===== config.mk =====
export PLATFORM = ihp-sg13g2
export DESIGN_NAME = bm_drd_port
export DESIGN_NICKNAME = d
export VERILOG_FILES = /design/src/rtl/bm_drd_port.sv
export SDC_FILE = /design/constraint.sdc
export NUM_CORES = 1
export LEC_CHECK = 0
export ABC_AREA = 0
export BUFFER_PORTS_ARGS = -buffer_cell sg13g2_buf_2
export CORE_AREA = 20 20 179 151
export CTS_BUF_LIST = sg13g2_buf_2 sg13g2_buf_4 sg13g2_buf_8
export DETAILED_ROUTE_END_ITERATION = 10
export DIE_AREA = 0 0 199 171
export PLACE_DENSITY_LB_ADDON = 0.15
export SLEW_MARGIN = 5
export SYNTH_ARGS = -nofsm -noshare
export SYNTH_HDL_FRONTEND = slang
export SYNTH_SLANG_ARGS = --single-unit

===== constraint.sdc =====
create_clock -name clk -period 1.5 [get_ports clk]
set_clock_uncertainty 0.2 [all_clocks]
set_input_delay 0.3 -clock clk [delete_from_list [all_inputs] [get_ports clk]]
set_output_delay 0.3 -clock clk [all_outputs]
set_load 0.03 [all_outputs]

===== src/rtl/bm_drd_port.sv =====
// bm_drd_port: responder/arbiter end of the drd_* burst-read protocol.
// One requester is granted and sends a two-word command (header, byte
// address). The block then issues a single read burst on the memory read
// channel and forwards each returned beat to the requester one cycle later.
// Header layout: {22'b0, last, rd, len_m1[7:0]}.
module bm_drd_port #(
   parameter int GAP_CYC = 2
) (
   input  logic        clk,
   input  logic        rst,
   input  logic        enb,
   input  logic        drd_req,
   output logic        drd_ack,
   input  logic        drd_cvin,
   input  logic [31:0] drd_cdin,
   output logic        drd_vout,
   output logic [31:0] drd_dout,
   output logic        mem_arvalid,
   input  logic        mem_arready,
   output logic [31:0] mem_araddr,
   output logic [7:0]  mem_arlen,
   input  logic        mem_rvalid,
   input  logic [31:0] mem_rdata,
   input  logic        mem_rlast,
   output logic        frm_done,
   output logic        err,
   input  logic        err_clr
);

   typedef enum logic [2:0] {
      ST_IDLE = 3'd0,
      ST_HDR  = 3'd1,
      ST_ADR  = 3'd2,
      ST_AR   = 3'd3,
      ST_DATA = 3'd4,
      ST_GAP  = 3'd5
   } state_t;

   state_t      state_q;
   logic        drd_ack_q;
   logic        drd_vout_q;
   logic [31:0] drd_dout_q;
   logic        mem_arvalid_q;
   logic [31:0] mem_araddr_q;
   logic [7:0]  mem_arlen_q;
   logic        frm_done_q;
   logic        frm_pend_q;
   logic [7:0]  len_q;
   logic        last_q;
   logic [7:0]  beat_q;
   logic [15:0] gap_q;
   logic        err_q;
   logic        err_d;

   // Sticky error next-state: protocol violations set it, err_clr clears it,
   // and a violation in the same cycle as err_clr keeps it set.
   always_comb begin
      err_d = err_q & ~err_clr;
      if (enb) begin
         case (state_q)
            ST_HDR: begin
               if (!drd_cvin || !drd_cdin[8]) begin
                  err_d = 1'b1;
               end else begin
                  err_d = err_q & ~err_clr;
               end
            end
            ST_ADR: begin
               if (!drd_cvin) begin
                  err_d = 1'b1;
               end else begin
                  err_d = err_q & ~err_clr;
               end
            end
            ST_DATA: begin
               // rlast must coincide exactly with beat index len_m1
               if (mem_rvalid && (mem_rlast != (beat_q == len_q))) begin
                  err_d = 1'b1;
               end else begin
                  err_d = err_q & ~err_clr;
               end
            end
            default: begin
               err_d = err_q & ~err_clr;
            end
         endcase
      end else begin
         err_d = err_q & ~err_clr;
      end
   end

   // Error flag register.
   always_ff @(posedge clk) begin
      if (rst) begin
         err_q <= 1'b0;
      end else begin
         err_q <= err_d;
      end
   end

   // Grant / command / burst FSM with all requester and memory outputs registered.
   always_ff @(posedge clk) begin
      if (rst) begin
         state_q       <= ST_IDLE;
         drd_ack_q     <= 1'b0;
         drd_vout_q    <= 1'b0;
         drd_dout_q    <= 32'd0;
         mem_arvalid_q <= 1'b0;
         mem_araddr_q  <= 32'd0;
         mem_arlen_q   <= 8'd0;
         frm_done_q    <= 1'b0;
         frm_pend_q    <= 1'b0;
         len_q         <= 8'd0;
         last_q        <= 1'b0;
         beat_q        <= 8'd0;
         gap_q         <= 16'd0;
      end else if (!enb) begin
         // Disabled: abandon any burst; late memory beats are dropped.
         state_q       <= ST_IDLE;
         drd_ack_q     <= 1'b0;
         drd_vout_q    <= 1'b0;
         drd_dout_q    <= 32'd0;
         mem_arvalid_q <= 1'b0;
         frm_done_q    <= 1'b0;
         frm_pend_q    <= 1'b0;
      end else begin
         drd_ack_q  <= 1'b0;
         drd_vout_q <= 1'b0;
         drd_dout_q <= 32'd0;
         frm_done_q <= 1'b0;
         case (state_q)
            ST_IDLE: begin
               if (drd_req) begin
                  drd_ack_q <= 1'b1;
                  state_q   <= ST_HDR;
               end
            end
            ST_HDR: begin
               // Header arrives in the ack cycle; a non-read header aborts.
               if (drd_cvin && drd_cdin[8]) begin
                  len_q   <= drd_cdin[7:0];
                  last_q  <= drd_cdin[9];
                  state_q <= ST_ADR;
               end else begin
                  state_q <= ST_IDLE;
               end
            end
            ST_ADR: begin
               if (drd_cvin) begin
                  mem_araddr_q  <= drd_cdin;
                  mem_arlen_q   <= len_q;
                  mem_arvalid_q <= 1'b1;
                  state_q       <= ST_AR;
               end else begin
                  state_q <= ST_IDLE;
               end
            end
            ST_AR: begin
               if (mem_arready) begin
                  mem_arvalid_q <= 1'b0;
                  beat_q        <= 8'd0;
                  state_q       <= ST_DATA;
               end
            end
            ST_DATA: begin
               if (mem_rvalid) begin
                  drd_vout_q <= 1'b1;
                  drd_dout_q <= mem_rdata;
                  beat_q     <= beat_q + 8'd1;
                  // Burst ends on whichever comes first: expected count or rlast.
                  if (mem_rlast || (beat_q == len_q)) begin
                     frm_pend_q <= last_q;
                     gap_q      <= 16'(GAP_CYC - 1);
                     state_q    <= ST_GAP;
                  end
               end
            end
            ST_GAP: begin
               // First gap cycle follows the final drd_vout, so frm_done lands right after it.
               frm_done_q <= frm_pend_q;
               frm_pend_q <= 1'b0;
               if (gap_q == 16'd0) begin
                  state_q <= ST_IDLE;
               end else begin
                  gap_q <= gap_q - 16'd1;
               end
            end
            default: begin
               state_q <= ST_IDLE;
            end
         endcase
      end
   end

   assign drd_ack     = drd_ack_q;
   assign drd_vout    = drd_vout_q;
   assign drd_dout    = drd_dout_q;
   assign mem_arvalid = mem_arvalid_q;
   assign mem_araddr  = mem_araddr_q;
   assign mem_arlen   = mem_arlen_q;
   assign frm_done    = frm_done_q;
   assign err         = err_q;

endmodule


==> flow_summary.json, run 1 <==
{
  "status": "complete, but fails checks",
  "violations": "max-fanout violations",
  "drc": 0,
  "clkPwrFrac_pct": 44.5,
  "p_sw_mw": 1.286,
  "drive_gt1_share_pct": 22.90,
  "slew_viol_final": 0,
  "ir_worst_vdd_mv": 6.363,
  "combPwrFrac_pct": 3.9,
  "slew_headroom_pct": 89.93,
  "p_leak_nw": 442.2,
  "area.growth.synth_to_final_pct": 50.57,
  "routed_wl_um": 24960,
  "power_density_nw_per_um2": 545.3,
  "cp_slowest_stage_delay_ns": 0.27,
  "grt_usage_pct": 9.789,
  "fin_ws_ns": 0.05985,
  "setup_viol": 0,
  "ios": 150,
  "crit_path_start_kind": "register",
  "synth.distinct_cells": 37,
  "intPower_mw": 6.711,
  "die_h_um": 171,
  "required_ns": 1.48,
  "grt_max_degree": 17,
  "most-common-layout-cells": "162 x buf_2, 114 x dfrbpq_1, 114 x tiehi",
  "slowest_stage": "or4_2",
  "swShare_pct": 16.08,
  "wl_per_cell_um": 24.64,
  "hold_slack_ns": 0.02057,
  "via_per_inst": 5.180,
  "seq_area_frac_synth_pct": 57.33,
  "mostFrequentLayoutCell": "buf_2",
  "cts_tree": "done",
  "critPathBufInv": 1,
  "first_global_vias": 5534,
  "p_seq_share_pct": 51.7,
  "yosys.area.top_type": "dfrbpq_1",
  "maxCapViolations": 0,
  "num-nets-final": 1074,
  "final_core_util_pct": 74.23,
  "synth_seq_cells": 114,
  "cp-end-kind": "register",
  "min_period_ns": 1.440,
  "n_tap_cell": 0,
  "synth_top_area_share_pct": 57.33,
  "vias": 5247,
  "syn_area_per_cell_um2": 17.21,
  "cts_made_buffers": 49,
  "antenna_left": 0,
  "min_path_type": "in -> reg",
  "chipWidth_um": 199,
  "fanout_violations": 1,
  "clock.fmax_mhz": 694.4,
  "synth_flop_cell": "dfrbpq_1",
  "worst-setup-path-type": "reg -> reg",
  "clk_pin_slew_ns": 0.03,
  "syn_area_um2": 9742,
  "finalCritPeriodShare_pct": 96.01,
  "clock_latency_ns": 0.30,
  "firstDrtPassIters": 4,
  "crit_arrival_ns": 1.42,
  "initial_core_util_pct": 49.30,
  "h-tree-depth": 5,
  "antenna_found_initial": 0,
  "cp_max_fo": 4,
  "gr-total-overflow": 0,
  "core-area_um2": 19760,
  "cts_max_path_buffers": 3,
  "cts.sinks": 114,
  "tightestPinTransition_ns": 0.2524,
  "drt_iter0_drc": 245,
  "grt_pass1_wl_um": 38140,
  "pre_cts_ws_ns": 0.01687,
  "place_congestion": 0.5499,
  "cp_top_family": "simple AND/OR/NAND/NOR gates",
  "ys_warn_count": 1,
  "dieArea_um2": 34030,
  "io_buffer_count": 149,
  "rows": 33,
  "worstPathCellList": "buf_2, or4_2, nor4_1, nor2b_2, o21ai_1, a21o_1",
  "finalSetupTns_ns": 0,
  "synthCells": 566,
  "dp_hpwl_um": 17350,
  "synth.area.top_cells": "dfrbpq_1 57%, nand2_1 8.2%, a21oi_1 6.9%",
  "antenna_cells_inserted": 0,
  "root_buffer": "buf_8",
  "hold_violations": 0,
  "fillCellCount": 819
}
## timing repair
action | CTS | global route
hold buffers | 66 | 0
resized for setup | 0 | 8
endpoints found under the hold margin | 74 | 0
endpoints found under the setup margin | 0 | 73
setup buffers | 0 | 8
## cell type report
class	count	area, µm²	share of cell area, %
Tie cell	114	827.4	5.641
Clock inverter	14	76.20	0.5195
Clock buffer	49	1156	7.880
Inverter	10	54.43	0.3711
Multi-Input combinational cell	398	3694	25.19
Sequential cell	114	5585	38.08
Timing Repair Buffer	314	3275	22.33
## logic make-up after synthesis
family,share of synthesized area (%)
simple gates,22.97
compound gates,13.05
flops,57.33
buf+inv,5.048
xor+xnor,1.341
mux,0.1863
other cells,0.07450
## worst register-to-register path, stage delays in order (launching register included)
cell and delay [ns]:
dfrbpq_1 0.20, buf_2 0.11, or4_2 0.27, nor4_1 0.18, nor2b_2 0.17, o21ai_1 0.07, a21o_1 0.12
## path summary, 6_finish.rpt
path | slack, ns | to | cells after the start | start
setup / recovery | 0.06 | gap_q[8] | 6 | gap_q[1]
hold / removal | 0.02 | mem_araddr[8] | 3 | drd_cdin[8]
setup reg to reg | 0.06 | gap_q[8] | 6 | gap_q[1]
hold reg to reg | 0.09 | frm_done | 1 | frm_pend_q
## synthesized netlist by cell type (2+ instances only)
| master | number |
|---|---|
| a21o_1 | 12 |
| a21oi_1 | 74 |
| a221oi_1 | 5 |
| a22oi_1 | 9 |
| and2_1 | 40 |
| and3_1 | 6 |
| and4_1 | 2 |
| buf_1 | 27 |
| buf_2 | 9 |
| buf_4 | 3 |
| buf_8 | 3 |
| dfrbpq_1 | 114 |
| inv_1 | 10 |
| nand2_1 | 110 |
| nand2b_1 | 12 |
| nand3_1 | 11 |
| nand3b_1 | 7 |
| nand4_1 | 4 |
| nor2_1 | 23 |
| nor2b_1 | 9 |
| nor3_1 | 11 |
| nor3_2 | 2 |
| nor4_1 | 9 |
| o21ai_1 | 29 |
| or2_1 | 4 |
| or3_1 | 2 |
| or4_1 | 2 |
| xor2_1 | 8 |
## per-layer routing
metal / routed length, µm / up-vias / GRT usage [%]
Metal1: - / 2775 / -
Metal2: 13670 / 2364 / 25.30
Metal3: 10700 / 104 / 14.90
Metal4: 580 / 4 / 0.2260
Metal5: 11 / - / 0
## metrics by stage
stage          instances  power, mW  instance area, µm²
6_report            1013      7.998               14670
5_1_grt             1013      8.213               14670
4_1_cts             1005      7.979               14560
3_5_place_dp         876      4.351               12250
3_3_place_gp         876      4.350               12250
2_1_floorplan        679      4.249               10560
## flip-flops by register name, indices dropped and copies added (netlist names)
signal,count
drd_dout,32
mem_araddr,32
gap_q,16
beat_q,8
len_q,8
mem_arlen,8
state_q,3
drd_ack,1
drd_vout,1
err,1
frm_done,1
frm_pend_q,1
last_q,1
mem_arvalid,1
## power groups by stage
stage          clock network, mW  registers [mW]  logic, mW
6_report                    3.56            4.13      0.309
2_1_floorplan                  0            4.17     0.0829
5_1_grt                     3.75            4.13      0.334
3_3_place_gp                   0            4.17      0.185
4_1_cts                     3.55            4.13      0.294
3_5_place_dp                   0            4.17      0.186
(Power assumes the default switching activity.)
==> inputs of run 2 (changes only) <==
- CORE_AREA: 20 20 179 151 -> 20 20 204 134
- DIE_AREA: 0 0 199 171 -> 0 0 224 154
==> run 2 against run 1 <==
The flow still finishes with violations (max-fanout violations). Utilization shrank 1.9 points. Wire length fell by 1.1%. Sequential power about the same. Clock-buffer cell count is the same. Register-to-register slack about the same. Sequential share of layout area increased by 0.24 points.
==> flow_summary.json, run 2 (synthesis results as in run 1) <==
{
  "core-area_um2": 20150,
  "design_area_um2": 14580,
  "cp_max_fo": 5,
  "grt_pass1_wl_um": 38300,
  "first_global_vias": 5536,
  "p_seq_share_pct": 51.8,
  "dieArea_um2": 34500,
  "combPwrFrac_pct": 3.7,
  "dp_cells": 869,
  "layout.cells.non_filler": 1002,
  "finalCritPeriodShare_pct": 95.95,
  "routed_wl_um": 24690,
  "cts_max_path_buffers": 3,
  "required_ns": 1.46,
  "drive_gt1_share_pct": 23.35,
  "hold_slack_ns": 0.02438,
  "seqCellArea_um2": 5587,
  "violations": "max-fanout violations",
  "r2r-start": "gap_q[0]",
  "maxCapViolations": 0,
  "intPower_mw": 6.704,
  "grt_usage_pct": 9.595,
  "clock_latency_ns": 0.30,
  "initial_core_util_pct": 48.34,
  "clk_pin_slew_ns": 0.02,
  "p_leak_nw": 464.8,
  "min_from": "drd_cdin[22]",
  "grt_use_metal2_pct": 23.54,
  "most-common-layout-cells": "160 x buf_2, 114 x tiehi, 113 x dfrbpq_1",
  "via_per_inst": 5.280,
  "fanout_violations": 1,
  "p_sw_mw": 1.274,
  "setup_viol": 0,
  "swShare_pct": 15.97,
  "crit_path_start_kind": "register",
  "tightestPinTransition_ns": 0.2093,
  "mostFrequentLayoutCell": "buf_2",
  "num-nets-final": 1063,
  "cts_made_buffers": 49,
  "placed_cell_area_um2": 12210,
  "dp_hpwl_um": 17840,
  "drt_iter0_drc": 232,
  "die_h_um": 154,
  "antenna_left": 0,
  "min_period_ns": 1.439,
  "vias": 5291,
  "setup.worst_path.start": "gap_q[0]",
  "finalSetupTns_ns": 0,
  "use_metal3_pct": 15.73,
  "min_path_type": "in -> reg",
  "final_core_util_pct": 72.36,
  "worst-setup-path-type": "reg -> reg",
  "drc": 0,
  "gr-total-overflow": 0,
  "antenna_cells_inserted": 0,
  "power_density_nw_per_um2": 547.1,
  "place_congestion": 0.5529,
  "cts.sinks": 114,
  "multi_input_area_um2": 3710,
  "chipWidth_um": 224,
  "root_buffer": "buf_8",
  "clock.fmax_mhz": 694.8,
  "power.total_mw": 7.979,
  "area.growth.synth_to_final_pct": 49.69,
  "grt_max_degree": 17,
  "clkPwrFrac_pct": 44.5,
  "h-tree-depth": 5,
  "hold_violations": 0,
  "cp-end-kind": "register",
  "slew_viol_final": 0,
  "n_tap_cell": 0,
  "pre_cts_ws_ns": -0.1666,
  "cts_tree": "done",
  "fin_ws_ns": 0.06069,
  "fillCellCount": 897,
  "status": "complete, but fails checks",
  "metal4_usage_pct": 0.01292,
  "crit_arrival_ns": 1.40,
  "ir_worst_vdd_mv": 7.488,
  "ios": 150,
  "firstDrtPassIters": 4,
  "rows": 29,
  "wl_per_cell_um": 24.64,
  "busiest_layer": "Metal2",
  "antenna_found_initial": 0,
  "slew_headroom_pct": 91.65,
  "io_buffer_count": 149
}
## run 2: power groups by stage
stage	Clock, mW	Combinational [mW]	Sequential [mW]
global placement	0	0.179	4.17
finish	3.55	0.298	4.13
CTS	3.56	0.286	4.13
floorplan	0	0.0829	4.17
global route	3.73	0.325	4.13
detailed placement	0	0.183	4.17
## run 2: critical path, cell delays in order, from the launching register on
cell,delay (ns)
dfrbpq_1,0.19
nor4_2,0.22
buf_2,0.16
nand3_1,0.11
or4_1,0.24
mux2_1,0.13
o21ai_1,0.05
## run 2: timing repair
item / 4_1_cts / 5_1_grt
hold endpoints to repair: 71 / 0
setup buffers: 0 / 7
endpoints found under the setup margin: 9 / 46
hold buffers: 63 / 0
pin swaps: 0 / 3
resized for setup: 4 / 6
## run 2: worst paths after layout
path                                       end  slack [ns]  cells after the start
worst max register to register       gap_q[11]        0.06                      6
worst max-delay path                 gap_q[11]        0.06                      6
worst min-delay path            mem_araddr[22]        0.02                      3
worst min register to register   mem_araddr[4]        0.10                      2
## run 2: area by class of cell
cell class              instances  area share, %
multi-input cells             398          25.44
clock inverters                14         0.5226
flip-flops and latches        114          38.31
inverters                      10         0.3733
repair buffers                303          21.75
tie cells                     114          5.674
clock buffers                  49          7.926
## run 2: per-layer routing
metal / share of wire [%] / wire, µm / vias to the layer above
Metal1: - / - / 2759
Metal2: 52 / 12850 / 2429
Metal3: 46 / 11250 / 101
Metal4: 2.3 / 573 / 2
Metal5: 0.089 / 22 / -
==> inputs of run 3 (changes only) <==
- RECOVER_POWER: unset -> 50
==> run 3 against run 2 <==
The flow still finishes with violations (max-fanout violations). Clock-buffer cell count did not move. Utilization fell by 0.69 points. Total power barely moved. Register-to-register slack barely moved. Clock power barely moved. Die area did not move. Final area fell by 0.96%.
==> flow_summary.json, run 3 (synthesis results as in run 1) <==
{
  "via_per_inst": 5.273,
  "clock_latency_ns": 0.30,
  "antenna_found_initial": 0,
  "crit_path_start_kind": "register",
  "min_period_ns": 1.428,
  "firstDrtPassIters": 4,
  "required_ns": 1.46,
  "clk_pin_slew_ns": 0.02,
  "tightestPinTransition_ns": 0.2127,
  "cp-end-kind": "register",
  "antenna_cells_inserted": 0,
  "drt_iter0_drc": 196,
  "route.metal3.wl_um": 11210,
  "dieArea_um2": 34500,
  "place_congestion": 0.5529,
  "grt_max_degree": 17,
  "cts_made_buffers": 49,
  "h-tree-depth": 5,
  "die_h_um": 154,
  "routed_wl_um": 24600,
  "vias": 5284,
  "first_global_vias": 5536,
  "ir_worst_vdd_mv": 6.806,
  "most-common-layout-cells": "148 x buf_1, 114 x tiehi, 113 x dfrbpq_1",
  "initial_core_util_pct": 48.34,
  "worst-setup-path-type": "reg -> reg",
  "p_leak_nw": 461.5,
  "cp_max_fo": 8,
  "min_path_type": "in -> reg",
  "mostFrequentLayoutCell": "buf_1",
  "core-area_um2": 20150,
  "gr-total-overflow": 0,
  "root_buffer": "buf_8",
  "fin_ws_ns": 0.07248,
  "io_buffer_count": 149,
  "maxCapViolations": 0,
  "num-nets-final": 1063,
  "area.growth.synth_to_final_pct": 48.26,
  "chipWidth_um": 224,
  "grt_usage_pct": 9.595,
  "violations": "max-fanout violations",
  "fanout_violations": 1,
  "drc": 0,
  "final_core_util_pct": 71.67,
  "drive_gt1_share_pct": 15.67,
  "status": "complete, but fails checks",
  "cts_tree": "done",
  "ios": 150,
  "setup_viol": 0,
  "wl_per_cell_um": 24.55,
  "crit_arrival_ns": 1.39,
  "power.total_mw": 7.971,
  "slew_headroom_pct": 91.52,
  "power_density_nw_per_um2": 551.9,
  "slew_viol_final": 0,
  "clock.fmax_mhz": 700.5,
  "wl_metal4_um": 587,
  "antenna_left": 0,
  "grt_pass1_wl_um": 38300,
  "rows": 29,
  "cts.sinks": 114,
  "n_tap_cell": 0,
  "hold_violations": 0,
  "pre_cts_ws_ns": -0.1666,
  "wl_metal2_um": 12770,
  "dp_hpwl_um": 17840,
  "finalCritPeriodShare_pct": 95.17,
  "cts_max_path_buffers": 3
}
run 3: per-stage QoR:
| step | instances | instance area (µm²) | TNS [ns] | hold slack, ns |
|---|---|---|---|---|
| after floorplan | 679 | 10560 | 0 | 0.05555 |
| after global placement | 868 | 12210 | 0 | 0.08248 |
| after detailed placement | 869 | 12210 | -0.9614 | 0.07894 |
| after CTS | 995 | 14480 | 0 | 0.006958 |
| after global routing | 1002 | 14440 | -0.01245 | 0.002177 |
| final | 1002 | 14440 | 0 | 0.02505 |
run 3: timing repair:
action,in CTS,in global routing
setup endpoints to repair,9,46
hold buffers,63,0
resized for setup,4,6
pin swaps,0,3
endpoints found under the hold margin,71,0
gates cloned,0,0
setup buffers,0,7
run 3: area by class of cell:
| class | count | area (µm²) |
|---|---|---|
| fill | 943 | 5710 |
| sequential | 114 | 5587 |
| multi-input combinational | 398 | 3710 |
| timing repair buffer | 303 | 3032 |
| clock buffer | 49 | 1156 |
| tie | 114 | 827.4 |
| clock inverter | 14 | 76.20 |
| inverter | 10 | 54.43 |
run 3: worst max-delay path, stage by stage, from the launching register on:
cell and delay, ns:
dfrbpq_1 0.27, nor2b_2 0.16, and3_2 0.22, buf_8 0.11
buf_2 0.13, nand2_1 0.10, a21oi_1 0.10
run 3: power breakdown:
group | switching (mW) | internal, mW
Clock | 1.13 | 2.41
Sequential | 0.00413 | 4.13
Combinational | 0.134 | 0.163
run 3: metal layers:
metal | vias to the layer above | track usage, % | part of all wire [%]
Metal4 | 2 | 0.01292 | 2.4
Metal5 | - | 0 | 0.14
Metal3 | 114 | 15.73 | 46
Metal1 | 2754 | - | -
Metal2 | 2414 | 23.54 | 52
run 3: final timing paths:
check             depth (start not counted)           start  slack, ns              to
hold reg to reg                           2  mem_araddr[23]       0.09  mem_araddr[23]
hold / removal                            3    drd_cdin[22]       0.03  mem_araddr[22]
setup reg to reg                          6      state_q[1]       0.07  mem_araddr[22]
setup / recovery                          6      state_q[1]       0.07  mem_araddr[22]
